<file path="config.mk">
export PLATFORM = ihp-sg13g2
export DESIGN_NAME = csr_trap_ctrl
export DESIGN_NICKNAME = d
export VERILOG_FILES = /design/src/rtl/csr_trap_ctrl.sv
export SDC_FILE = /design/constraint.sdc
export NUM_CORES = 1
export LEC_CHECK = 0
export ABC_AREA = 1
export BUFFER_PORTS_ARGS = -buffer_cell sg13g2_buf_1
export CAP_MARGIN = 10
export CORE_ASPECT_RATIO = 0.7
export CORE_MARGIN = 24
export CORE_UTILIZATION = 25
export DETAILED_ROUTE_END_ITERATION = 16
export GPL_TIMING_DRIVEN = 0
export PLACE_DENSITY = 0.49
export SKIP_CTS_REPAIR_TIMING = 1
export SYNTH_ARGS = -nofsm -noshare
export SYNTH_HDL_FRONTEND = slang
export SYNTH_SLANG_ARGS = --single-unit
</file>
<file path="constraint.sdc">
create_clock -name clk -period 2.4 [get_ports clk]
set_input_delay 0.24 -clock clk [delete_from_list [all_inputs] [get_ports clk]]
set_output_delay 0.24 -clock clk [all_outputs]
set_load 0.02 [all_outputs]
</file>
<file path="src/rtl/csr_trap_ctrl.sv">
// Machine-mode CSR file and trap/return sequencer.
// Emits a one-cycle registered redirect to mtvec (trap) or mepc (mret).
module csr_trap_ctrl #(
  parameter logic [31:0] MTVEC_RESET = 32'h0000_0100
) (
  input  logic        clk,
  input  logic        rst_n,
  input  logic        instr_valid,
  input  logic [31:0] pc_mem,
  input  logic        is_mret,
  input  logic        csr_wr,
  input  logic [1:0]  csr_op,
  input  logic [11:0] csr_addr,
  input  logic [31:0] csr_wdata,
  output logic [31:0] csr_rdata,
  input  logic        timer_irq,
  input  logic        ext_irq,
  output logic        epc_taken,
  output logic [31:0] epc
);

  typedef enum logic [1:0] {S_RUN = 2'd0, S_TRAP = 2'd1, S_RET = 2'd2} state_e;

  state_e      state_q;
  logic        epc_taken_q;
  logic [31:0] epc_q;
  logic        tirq_meta_q, tirq_q, eirq_meta_q, eirq_q;
  logic        st_mie_q, st_mie_d, st_mpie_q, st_mpie_d;
  logic        mtie_q, mtie_d, meie_q, meie_d;
  logic [31:0] mtvec_q, mtvec_d, mepc_q, mepc_d, mcause_q, mcause_d;
  logic [63:0] mcycle_q, mcycle_d;

  logic [31:0] mstatus_s, mie_s, mip_s, wval_s;
  logic        run_s, irq_ext_s, irq_tmr_s, irq_go_s, mret_go_s, wr_en_s;

  assign mstatus_s = {24'd0, st_mpie_q, 3'd0, st_mie_q, 3'd0};
  assign mie_s     = {20'd0, meie_q, 3'd0, mtie_q, 7'd0};
  assign mip_s     = {20'd0, eirq_q, 3'd0, tirq_q, 7'd0};

  assign run_s     = (state_q == S_RUN);
  assign irq_ext_s = eirq_q & meie_q;
  assign irq_tmr_s = tirq_q & mtie_q;
  assign irq_go_s  = run_s & instr_valid & st_mie_q & (irq_ext_s | irq_tmr_s);
  assign mret_go_s = run_s & is_mret & instr_valid & ~irq_go_s;
  // A trap or a flushed (holdoff) instruction must not commit its CSR write
  assign wr_en_s   = run_s & csr_wr & (csr_op != 2'b00) & ~irq_go_s;

  // CSR read mux
  always_comb begin
    case (csr_addr)
      12'h300: csr_rdata = mstatus_s;
      12'h304: csr_rdata = mie_s;
      12'h305: csr_rdata = mtvec_q;
      12'h341: csr_rdata = mepc_q;
      12'h342: csr_rdata = mcause_q;
      12'h344: csr_rdata = mip_s;
      12'hB00: csr_rdata = mcycle_q[31:0];
      12'hB80: csr_rdata = mcycle_q[63:32];
      default: csr_rdata = 32'd0;
    endcase
  end

  // Write operand after applying the RW/RS/RC operation to the current value
  always_comb begin
    case (csr_op)
      2'b01:   wval_s = csr_wdata;
      2'b10:   wval_s = csr_rdata | csr_wdata;
      2'b11:   wval_s = csr_rdata & ~csr_wdata;
      default: wval_s = csr_rdata;
    endcase
  end

  // CSR next-state: write first, then trap/return side effects override it
  always_comb begin
    st_mie_d  = st_mie_q;
    st_mpie_d = st_mpie_q;
    mtie_d    = mtie_q;
    meie_d    = meie_q;
    mtvec_d   = mtvec_q;
    mepc_d    = mepc_q;
    mcause_d  = mcause_q;
    mcycle_d  = mcycle_q + 64'd1;
    if (wr_en_s) begin
      case (csr_addr)
        12'h300: begin
          st_mie_d  = wval_s[3];
          st_mpie_d = wval_s[7];
        end
        12'h304: begin
          mtie_d = wval_s[7];
          meie_d = wval_s[11];
        end
        12'h305: mtvec_d  = wval_s & 32'hFFFF_FFFC;
        12'h341: mepc_d   = wval_s & 32'hFFFF_FFFC;
        12'h342: mcause_d = wval_s;
        12'hB00: mcycle_d = {mcycle_q[63:32], wval_s};
        12'hB80: mcycle_d = {wval_s, mcycle_q[31:0]};
        default: mcycle_d = mcycle_q + 64'd1;
      endcase
    end else begin
      mcycle_d = mcycle_q + 64'd1;
    end
    if (irq_go_s) begin
      mepc_d    = pc_mem & 32'hFFFF_FFFC;
      mcause_d  = irq_ext_s ? 32'h8000_000B : 32'h8000_0007;
      st_mpie_d = st_mie_q;
      st_mie_d  = 1'b0;
    end else if (mret_go_s) begin
      st_mie_d  = st_mpie_q;
      st_mpie_d = 1'b1;
    end else begin
      mepc_d = mepc_d;
    end
  end

  // CSR storage and irq synchronisers
  always_ff @(posedge clk or negedge rst_n) begin
    if (!rst_n) begin
      tirq_meta_q <= 1'b0;
      tirq_q      <= 1'b0;
      eirq_meta_q <= 1'b0;
      eirq_q      <= 1'b0;
      st_mie_q    <= 1'b0;
      st_mpie_q   <= 1'b0;
      mtie_q      <= 1'b0;
      meie_q      <= 1'b0;
      mtvec_q     <= MTVEC_RESET & 32'hFFFF_FFFC;
      mepc_q      <= 32'd0;
      mcause_q    <= 32'd0;
      mcycle_q    <= 64'd0;
    end else begin
      tirq_meta_q <= timer_irq;
      tirq_q      <= tirq_meta_q;
      eirq_meta_q <= ext_irq;
      eirq_q      <= eirq_meta_q;
      st_mie_q    <= st_mie_d;
      st_mpie_q   <= st_mpie_d;
      mtie_q      <= mtie_d;
      meie_q      <= meie_d;
      mtvec_q     <= mtvec_d;
      mepc_q      <= mepc_d;
      mcause_q    <= mcause_d;
      mcycle_q    <= mcycle_d;
    end
  end

  // Trap sequencer with registered redirect outputs
  always_ff @(posedge clk or negedge rst_n) begin
    if (!rst_n) begin
      state_q     <= S_RUN;
      epc_taken_q <= 1'b0;
      epc_q       <= 32'd0;
    end else begin
      case (state_q)
        S_RUN: begin
          if (irq_go_s) begin
            state_q     <= S_TRAP;
            epc_taken_q <= 1'b1;
            epc_q       <= mtvec_q;
          end else if (mret_go_s) begin
            state_q     <= S_RET;
            epc_taken_q <= 1'b1;
            epc_q       <= mepc_q;
          end else begin
            state_q     <= S_RUN;
            epc_taken_q <= 1'b0;
            epc_q       <= 32'd0;
          end
        end
        default: begin
          state_q     <= S_RUN;
          epc_taken_q <= 1'b0;
          epc_q       <= 32'd0;
        end
      endcase
    end
  end

  assign epc_taken = epc_taken_q;
  assign epc       = epc_q;

endmodule

</file>
==> results.json, run 1 <==
{
  "rsz0062_at_grt": "true",
  "final_area_mm2": 0.0245,
  "yosys_most_used_dff": "dfrbpq_1",
  "nets": 1817,
  "synthCells": 1372,
  "failed_checks": "max-fanout violations, negative setup slack",
  "drv_cap": 0,
  "wirelength_um": 71700,
  "hold_start": "pc_mem[24]",
  "crit_type": "flip-flop to flip-flop",
  "startpoint_type": "flip-flop",
  "clk_pin_slew_ns": 0.02,
  "grt_pass1_wl_um": 98800,
  "worst_slack_ns": -0.742,
  "synth-seq-cells": 197,
  "cts-root-buf": "buf_16",
  "status": "finished, violations left",
  "p_leak_uw": 3.41,
  "p_total_uw": 9200,
  "areaGrowthSynthToFinish_pct": 24.6,
  "ys_types": 30,
  "placed_cell_area_mm2": 0.0215,
  "final_max_slew_viol_count": 0,
  "netlist_area_mm2": 0.0196,
  "antenna_left": 0,
  "power.density_mw_per_mm2": 376,
  "wl_per_cell_um": 41.3,
  "first_pass_iters": 4,
  "dieArea_mm2": 0.108,
  "start_util_pct": 25.4,
  "syn_area_per_cell_um2": 14.3,
  "via_per_inst": 6.82,
  "n_tap_cell": 0,
  "finalHoldViolCount": 0,
  "yosysTopAreaCell": "dfrbpq_1",
  "num_rows": 61,
  "fp.dieH_um": 283,
  "yosysSeqAreaShare_pct": 49.1,
  "r2r_start": "mcycle_q[1]$_DFFE_PN0P_",
  "grt.total_usage_pct": 8.33,
  "fmax_ghz": 0.318,
  "diodes": 0,
  "drt_iter0_drc": 820,
  "clock_skew_ns": 0.00720,
  "grt_overflow": 0,
  "hpwl_um": 58200,
  "critPathCaptureType": "flip-flop",
  "yosys_warnings": 1,
  "port_buffers": 144,
  "clockBufferDepth": 3,
  "worstPathArrival_ns": 3.31,
  "cp.required_ns": 2.57,
  "ir_worst_vdd_uv": 10700,
  "hp-class": "primary input to flip-flop",
  "dr_total_vias": 11800,
  "path_max_fanout": 6,
  "yosys-top-cells-area": "dfrbpq_1, nand2_1, a21oi_1",
  "fin_util_pct": 31.7,
  "netlist.area_leader.share_pct": 49.1,
  "antenna_found_initial": 0,
  "fp.dieW_um": 383,
  "gp_congestion": 0.513,
  "coreArea_mm2": 0.0773,
  "crit_path_start": "mcycle_q[1]$_DFFE_PN0P_",
  "tns_ns": -18.07,
  "synthTopCellsByCount": "nand2_1, dfrbpq_1, inv_1, a21oi_1, o21ai_1",
  "htreeDepth": 5,
  "fanout_violations": 1,
  "grt_max_degree": 17,
  "synth.most_common_cell": "nand2_1",
  "cts_made_buffers": 49,
  "fin_crit_sh_pct": 131,
  "grt_pass1_vias": 11500,
  "insertion_delay_ns": 0.29,
  "drive_gt1_share_pct": 8.12,
  "drc": 0,
  "cts_sinks": 197,
  "ios": 150,
  "worst_pin_slew_ns": 0.492,
  "setup_viol": 41,
  "tritoncts": "built",
  "relSlewSlack_pct": 80.4,
  "min_period_ns": 3.14
}
[layout by cell type, fill, tap and decap left out, types with 30 or more instances in the layout]
cell and n:
a21oi_1 121, a22oi_1 96, buf_1 348, buf_16 49, buf_2 30, dfrbpq_1 194, inv_1 165, nand2_1 244
nand3_1 71, nand4_1 31, nor2_1 59, o21ai_1 109
[final timing paths]
| kind | to | slack, ns | cells past startpoint |
|---|---|---|---|
| setup / recovery | mcycle_q[56]$_DFFE_PN0P_ | -0.74 | 24 |
| hold / removal | mepc_q[24]$_DFFE_PN0P_ | 0.15 | 3 |
| min in group asynchronous | mtvec_q[28]$_DFFE_PN0P_ | 0.51 | 3 |
| max in group asynchronous | mcause_q[10]$_DFFE_PN0P_ | 0.88 | 7 |
| setup reg to reg | mcycle_q[56]$_DFFE_PN0P_ | -0.74 | 24 |
| hold reg to reg | eirq_q$_DFF_PN0_ | 0.20 | 0 |
[metrics by stage]
| stage | instances | hold slack (ns) | worst slack (ns) |
|---|---|---|---|
| 2_1_floorplan | 1373 | 0.184 | -0.0898 |
| 3_3_place_gp | 1517 | 0.186 | -3.20 |
| 3_5_place_dp | 1629 | 0.190 | -1.06 |
| 4_1_cts | 1684 | -0.0123 | -1.12 |
| 5_1_grt | 1736 | 0.131 | -0.910 |
| 6_report | 1736 | 0.148 | -0.742 |
[worst max-delay path, stage by stage, from the launching register on]
cell	delay, ns
dfrbpq_2	0.19
nand2_2	0.07
nor3_2	0.16
nand4_1	0.15
buf_2	0.12
nor3_2	0.13
buf_8	0.11
nand4_1	0.11
buf_2	0.12
nor3_2	0.13
nand4_1	0.16
buf_4	0.13
nor3_2	0.12
buf_8	0.11
nand3_1	0.15
nor3_2	0.20
nand3_1	0.13
buf_4	0.11
nor3_2	0.14
nand3_1	0.10
buf_4	0.11
nor2_2	0.08
buf_1	0.09
o21ai_1	0.06
nand3_1	0.04
[state kept, by name, summed over array words and instances (netlist names)]
signal and cells:
mcycle_q 64, mcause_q 32, epc 30, mepc_q 30, mtvec_q 30, state_q 2
eirq_meta_q 1, eirq_q 1, epc_taken 1, meie_q 1, mtie_q 1, st_mie_q 1
st_mpie_q 1, tirq_meta_q 1, tirq_q 1
[final cells by class]
cell class                      instances  area (µm²)
Tie cell                                2        14.5
Inverter                              164         900
Multi-Input combinational cell        922        8550
Sequential cell                       197        9660
Fill cell                            5189       52800
Clock buffer                           50        2230
Buffer                                 87         671
Timing Repair Buffer                  309        2440
Clock inverter                          5        27.2
[logic make-up (layout without fill, tap and decap cells)]
| family | Yosys count | after routing | share of synthesized area (%) |
|---|---|---|---|
| and+or+nand+nor | 538 | 538 | 22.7 |
| AOI/OAI and AO/OA | 374 | 374 | 19.2 |
| buffers and inverters | 252 | 615 | 7.97 |
| DFF | 197 | 197 | 49.1 |
| muxes | 8 | 8 | 0.739 |
| xor gates and xnor gates | 2 | 2 | 0.148 |
| other | 1 | 2 | 0.0369 |
[report_power, final]
part | switching [µW] | internal [µW]
clock network | 1270 | 2970
registers | 45.2 | 4530
logic | 265 | 111
total | 1580 | 7610
[metal layers]
metal	GRT usage, %	wire length (µm)	vias to the layer above
Metal2	19.6	34900	5748
Metal5	0.0499	162	-
Metal3	13.9	32600	508
Metal4	0.275	4040	12
Metal1	-	-	5567
No activity file was read; power rests on OpenSTA's default activity.
==> run 2: changes to the inputs <==
--- a/config.mk
+++ b/config.mk
@@ -5,7 +5,6 @@
 export SDC_FILE = /design/constraint.sdc
 export NUM_CORES = 1
 export LEC_CHECK = 0
-export ABC_AREA = 1
 export BUFFER_PORTS_ARGS = -buffer_cell sg13g2_buf_1
 export CAP_MARGIN = 10
 export CORE_ASPECT_RATIO = 0.7
==> run 2 against run 1 <==
  * Synthesized cell count grew 13%
  * Sequential power shrank 0.9%
  * Cell count grew 9.4%
  * Clock skew grew 0.0073 ns
  * Maximum frequency grew 33%
  * Sequential share of layout area shrank 3.6 points
  * The flow finishes with violations (max-fanout violations)
  * Power grew 2.4%
  * Hold slack lost 0.056 ns
==> results.json, run 2 <==
{
  "diodes": 0,
  "start_util_pct": 25.4,
  "fanout_violations": 1,
  "fin_crit_sh_pct": 98.6,
  "rsz0062_at_grt": "false",
  "cp.required_ns": 2.57,
  "synth_mux_area_share_pct": 1.54,
  "min_period_ns": 2.37,
  "synth_xor_area_share_pct": 0.585,
  "synth.most_common_cell": "dfrbpq_1",
  "syn_area_per_cell_um2": 14.4,
  "synth-seq-cells": 197,
  "grt.total_usage_pct": 10.2,
  "drc": 0,
  "relSlewSlack_pct": 67.0,
  "detailedPlace.worstSlack_ns": -0.720,
  "ys_types": 35,
  "synthCells": 1545,
  "startpoint_type": "primary input",
  "final_max_slew_viol_count": 0,
  "netlist_area_mm2": 0.0223,
  "failed_checks": "max-fanout violations",
  "hold_start": "pc_mem[25]",
  "hpwl_um": 81000,
  "wirelength_um": 96800,
  "use_metal3_pct": 19.9,
  "drt_iter0_drc": 1065,
  "yosys_warnings": 1,
  "fp.dieW_um": 405,
  "drive_gt1_share_pct": 9.90,
  "grt.busiest_layer": "Metal3",
  "htreeDepth": 5,
  "largest_reg_flops": 64,
  "synth_compound_area_share_pct": 21.3,
  "num_rows": 65,
  "min_to": "mepc_q[25]$_DFFE_PN0P_",
  "worst-r2r-setup-slack_ns": 0.09,
  "hold_depth": 3,
  "path_max_fanout": 8,
  "power.density_mw_per_mm2": 350,
  "clock_skew_ns": 0.0145,
  "insertion_delay_ns": 0.31,
  "clk_pin_slew_ns": 0.02,
  "largest-register": "mcycle_q",
  "gp_congestion": 0.533,
  "fmax_ghz": 0.422,
  "top_regs": "mcycle_q x64, mcause_q x32",
  "p_leak_uw": 3.92,
  "nets": 1981,
  "reg2reg_to": "mcycle_q[37]$_DFFE_PN0P_",
  "finalHoldViolCount": 0,
  "synth_comb_area_leader": "simple AND/OR/NAND/NOR gates",
  "yosysSeqAreaShare_pct": 43.2,
  "ir_worst_vdd_uv": 10300,
  "crit_type": "primary input to flip-flop",
  "n_tap_cell": 0,
  "drv_cap": 0,
  "fp.dieH_um": 298,
  "r2r_cells": 12,
  "layout_common_cells": "buf_1, dfrbpq_1, o21ai_1, nand2_1, a22oi_1",
  "antenna_found_initial": 1,
  "cts-root-buf": "buf_16",
  "netlist.area_leader.share_pct": 43.2,
  "status": "finished, violations left",
  "grt_overflow": 0,
  "grt_pass1_wl_um": 131000,
  "critPathCaptureType": "flip-flop",
  "via_per_inst": 7.36,
  "grt_max_degree": 17,
  "worst_slack_ns": 0.0325,
  "clockBufferDepth": 3,
  "use_metal2_pct": 19.5,
  "yosys-top-cells-area": "dfrbpq_1, o21ai_1, a22oi_1",
  "yosysTopAreaCell": "dfrbpq_1",
  "cts_made_buffers": 49,
  "port_buffers": 141,
  "yosys.area_share.simple_pct": 23.8,
  "layout_commonest_cell": "buf_1",
  "tritoncts": "built",
  "r2r_start": "meie_q$_DFFE_PN0P_",
  "ios": 150,
  "fillers": 5954,
  "wl_per_cell_um": 51.0,
  "hp-class": "primary input to flip-flop",
  "whs_ns": 0.0927,
  "worstPathArrival_ns": 2.54,
  "antenna_left": 0,
  "dieArea_mm2": 0.121,
  "coreArea_mm2": 0.0877,
  "grt_pass1_vias": 14000,
  "worst_pin_slew_ns": 0.826,
  "setup_viol": 0,
  "dr_total_vias": 14000,
  "first_pass_iters": 4,
  "areaGrowthSynthToFinish_pct": 20.7,
  "cts_sinks": 197,
  "yosys_most_used_dff": "dfrbpq_1",
  "use_metal4_pct": 0.704,
  "synthTopCellsByCount": "dfrbpq_1, o21ai_1, nand2_1, a22oi_1, a21oi_1"
}
## run 2: logic make-up after synthesis
family | after synthesis
compound gates | 464
flops | 197
simple gates | 576
buf+inv | 279
mux | 19
other cells | 1
xor+xnor | 9
## run 2: worst max-delay path: stages
cell	delay, ns
buf_1	0.07
buf_1	0.14
buf_1	0.23
buf_1	0.19
buf_2	0.21
buf_1	0.23
buf_2	0.21
nand2_1	0.10
nor2_1	0.20
buf_2	0.18
buf_2	0.20
o21ai_1	0.10
a22oi_1	0.15
o21ai_1	0.07
## run 2: final cells by class
type | count | area, µm² | area share (%)
multi-input cells | 1068 | 10600 | 39.4
flip-flops and latches | 197 | 9650 | 35.8
repair buffers | 300 | 2300 | 8.54
clock buffers | 49 | 2220 | 8.25
plain buffers | 170 | 1530 | 5.67
inverters | 108 | 590 | 2.19
clock inverters | 5 | 27.2 | 0.101
tie cells | 2 | 14.5 | 0.0539
## run 2: where the power goes
part           internal (µW)  switching (µW)
Combinational            206             402
Clock                   2970            1310
Sequential              4470            54.1
Total                   7640            1770
## run 2: how the worst max path moves through the flow
stage | from | end | cells after the start
finish | csr_addr[7] | mcycle_q[34]$_DFFE_PN0P_ | 14
CTS | csr_op[1] | mcycle_q[39]$_DFFE_PN0P_ | 13
detailed placement | csr_addr[10] | mcycle_q[22]$_DFFE_PN0P_ | 16
floorplan | csr_addr[3] | mcycle_q[40]$_DFFE_PN0P_ | 10
global route | mcycle_q[37]$_DFFE_PN0P_ | mcycle_q[63]$_DFFE_PN0P_ | 11
global placement | rst_n | epc[23]$_DFF_PN0_ | 1
## run 2: stage by stage
step	TNS [ns]	power (µW)	area, µm²	std cells	utilization (%)
floorplan	0	4840	22300	1546	-
global placement	-620.43	5140	23300	1687	26.6
detailed placement	-60.53	5130	24400	1825	27.8
CTS	-16.49	9370	26600	1879	30.3
global route	0	9580	26900	1899	30.7
finish	0	9420	26900	1899	30.7
## run 2: per-layer routing
layer   share of wire, %  routed length, µm
Metal2                40              38700
Metal3                53              51200
Metal4               5.2               5050
Metal5               1.9               1830
==> run 3: changes to the inputs <==
--- a/config.mk
+++ b/config.mk
@@ -12,7 +12,7 @@
 export CORE_UTILIZATION = 25
 export DETAILED_ROUTE_END_ITERATION = 16
 export GPL_TIMING_DRIVEN = 0
-export PLACE_DENSITY = 0.49
+export PLACE_DENSITY = 0.47
 export SKIP_CTS_REPAIR_TIMING = 1
 export SYNTH_ARGS = -nofsm -noshare
 export SYNTH_HDL_FRONTEND = slang
==> constraint.sdc (replaced) <==
create_clock -name clk -period 2.95 [get_ports clk]
set_input_delay 0.295 -clock clk [delete_from_list [all_inputs] [get_ports clk]]
set_output_delay 0.295 -clock clk [all_outputs]
set_load 0.02 [all_outputs]
==> run 3 against run 2 <==
  * The run still ends with max-fanout violations unresolved
  * Combinational power fell by 20%
  * Largest cell class unchanged
  * Clock power down 19%
  * Cell count is 0.90% lower
  * Power shrank 19%
  * Register-to-register slack gained 0.26 ns
  * Sequential power shrank 19%
  * Critical path type unchanged
  * Largest power group unchanged
  * Setup slack better by 0.032 ns
  * Non-clock buffer count is 17 lower
  * Sequential cell count stayed put
  * Via count fell by 2.0%
  * Critical endpoint is now mcycle_q[22]$_DFFE_PN0P_
  * First-iteration DRC count shrank 6.7%
==> results.json, run 3 (synthesized netlist as in run 2, its figures left out) <==
{
  "wl_per_cell_um": 51.8,
  "tns_ns": 0,
  "ios": 150,
  "worstPathArrival_ns": 3.05,
  "cts_made_buffers": 49,
  "port_buffers": 141,
  "tritoncts": "built",
  "antenna_left": 0,
  "grt.total_usage_pct": 10.3,
  "clock_skew_ns": 0.0115,
  "setup_viol": 0,
  "fp.dieH_um": 298,
  "top_regs": "mcycle_q x64, mcause_q x32",
  "fillers": 5932,
  "grt_overflow": 0,
  "combPwrFrac_pct": 6.4,
  "num_rows": 65,
  "wirelength_um": 97400,
  "startpoint_type": "primary input",
  "ir_worst_vdd_uv": 11200,
  "areaGrowthSynthToFinish_pct": 19.3,
  "cp.required_ns": 3.11,
  "fanout_violations": 1,
  "drv_cap": 0,
  "path_max_fanout": 8,
  "detailedPlace.worstSlack_ns": -0.496,
  "final_max_slew_viol_count": 0,
  "critical-path-max-stage-delay_ns": 0.30,
  "whs_ns": 0.0718,
  "htreeDepth": 5,
  "largest_reg_flops": 64,
  "start_util_pct": 25.4,
  "grt_pass1_vias": 13700,
  "fin_crit_sh_pct": 97.8,
  "path_cells": "buf_1 -> nand3b_1 -> buf_1 -> buf_1 -> nor2_1 -> buf_2 -> buf_2 -> buf_1 -> and4_1 -> buf_2 -> buf_1 -> buf_2 -> buf_2 -> buf_2 -> buf_1 -> a21oi_1",
  "critPathCaptureType": "flip-flop",
  "coreArea_mm2": 0.0877,
  "finalHoldViolCount": 0,
  "nets": 1964,
  "critPathTopFamily": "buffers and inverters",
  "layout_commonest_cell": "buf_1",
  "relSlewSlack_pct": 71.4,
  "power_frac_seq_pct": 48.3,
  "p_sw_share_pct": 18.6,
  "drive_gt1_share_pct": 7.28,
  "fmax_ghz": 0.347,
  "status": "finished, violations left",
  "drt_iter0_drc": 994,
  "final_area_mm2": 0.0266,
  "power.density_mw_per_mm2": 287,
  "grt_pass1_wl_um": 131000,
  "p_leak_uw": 3.94,
  "via_per_inst": 7.28,
  "fp.dieW_um": 405,
  "antenna_found_initial": 1,
  "worst_pin_slew_ns": 0.716,
  "grt_max_degree": 17,
  "switchingPower_uw": 1420,
  "layout_common_cells": "buf_1, dfrbpq_1, o21ai_1, nand2_1, a22oi_1",
  "first_pass_iters": 5,
  "dieArea_mm2": 0.121,
  "failed_checks": "max-fanout violations",
  "cts_sinks": 197,
  "largest-register": "mcycle_q",
  "crit_type": "primary input to flip-flop",
  "rsz0062_at_grt": "false",
  "dr_total_vias": 13700,
  "diodes": 0,
  "clk_pin_slew_ns": 0.02,
  "cts-root-buf": "buf_16",
  "gp_congestion": 0.530,
  "placed_cell_area_mm2": 0.0244,
  "p_clk_share_pct": 45.4,
  "critPathBufInv": 12,
  "internal_power_uw": 6210,
  "cp_slowest_cell": "buf_1",
  "worst_slack_ns": 0.0643,
  "insertion_delay_ns": 0.31,
  "min_period_ns": 2.89,
  "clockBufferDepth": 3,
  "hp-class": "primary input to flip-flop",
  "drc": 0,
  "n_tap_cell": 0,
  "hpwl_um": 82200
}
## run 3: stage by stage
stage	cells	total power (µW)	utilization, %
after floorplan	1546	3940	-
after detailed placement	1826	4170	27.8
after global placement	1687	4190	26.6
after CTS	1880	7610	30.3
final	1882	7630	30.3
after global routing	1882	7770	30.3
## run 3: final timing paths
path                                         start                        to  slack, ns  cells past startpoint
setup / recovery                      csr_addr[10]  mcycle_q[22]$_DFFE_PN0P_       0.06                     16
hold / removal                             ext_irq     eirq_meta_q$_DFF_PN0_       0.07                      1
setup reg to reg           mcycle_q[3]$_DFFE_PN0P_  mcycle_q[63]$_DFFE_PN0P_       0.35                     11
hold reg to reg              eirq_meta_q$_DFF_PN0_          eirq_q$_DFF_PN0_       0.19                      0
max in group asynchronous                    rst_n         epc[22]$_DFF_PN0_       1.32                      6
min in group asynchronous                    rst_n   mcycle_q[9]$_DFFE_PN0P_       0.54                      2
## run 3: power by group through the flow
stage,Combinational [µW],Clock [µW],Sequential (µW)
floorplan,238,0,3700
global placement,431,0,3760
detailed placement,468,0,3710
CTS,472,3460,3680
global route,516,3570,3690
finish,486,3460,3680
## run 3: cell type report
cell class | count | area, µm² | area share [%]
multi-input combinational | 1068 | 10600 | 39.6
buffer | 171 | 1520 | 5.70
timing repair buffer | 282 | 2050 | 7.71
clock buffer | 49 | 2220 | 8.35
clock inverter | 5 | 27.2 | 0.102
inverter | 108 | 588 | 2.21
sequential | 197 | 9650 | 36.2
tie | 2 | 14.5 | 0.0545
## run 3: per-layer routing
layer	vias up	GRT usage, %	routed length, µm
Metal4	80	0.516	4740
Metal2	6641	19.8	39000
Metal5	-	0.462	1580
Metal3	627	20.2	52100
Metal1	6344	-	-
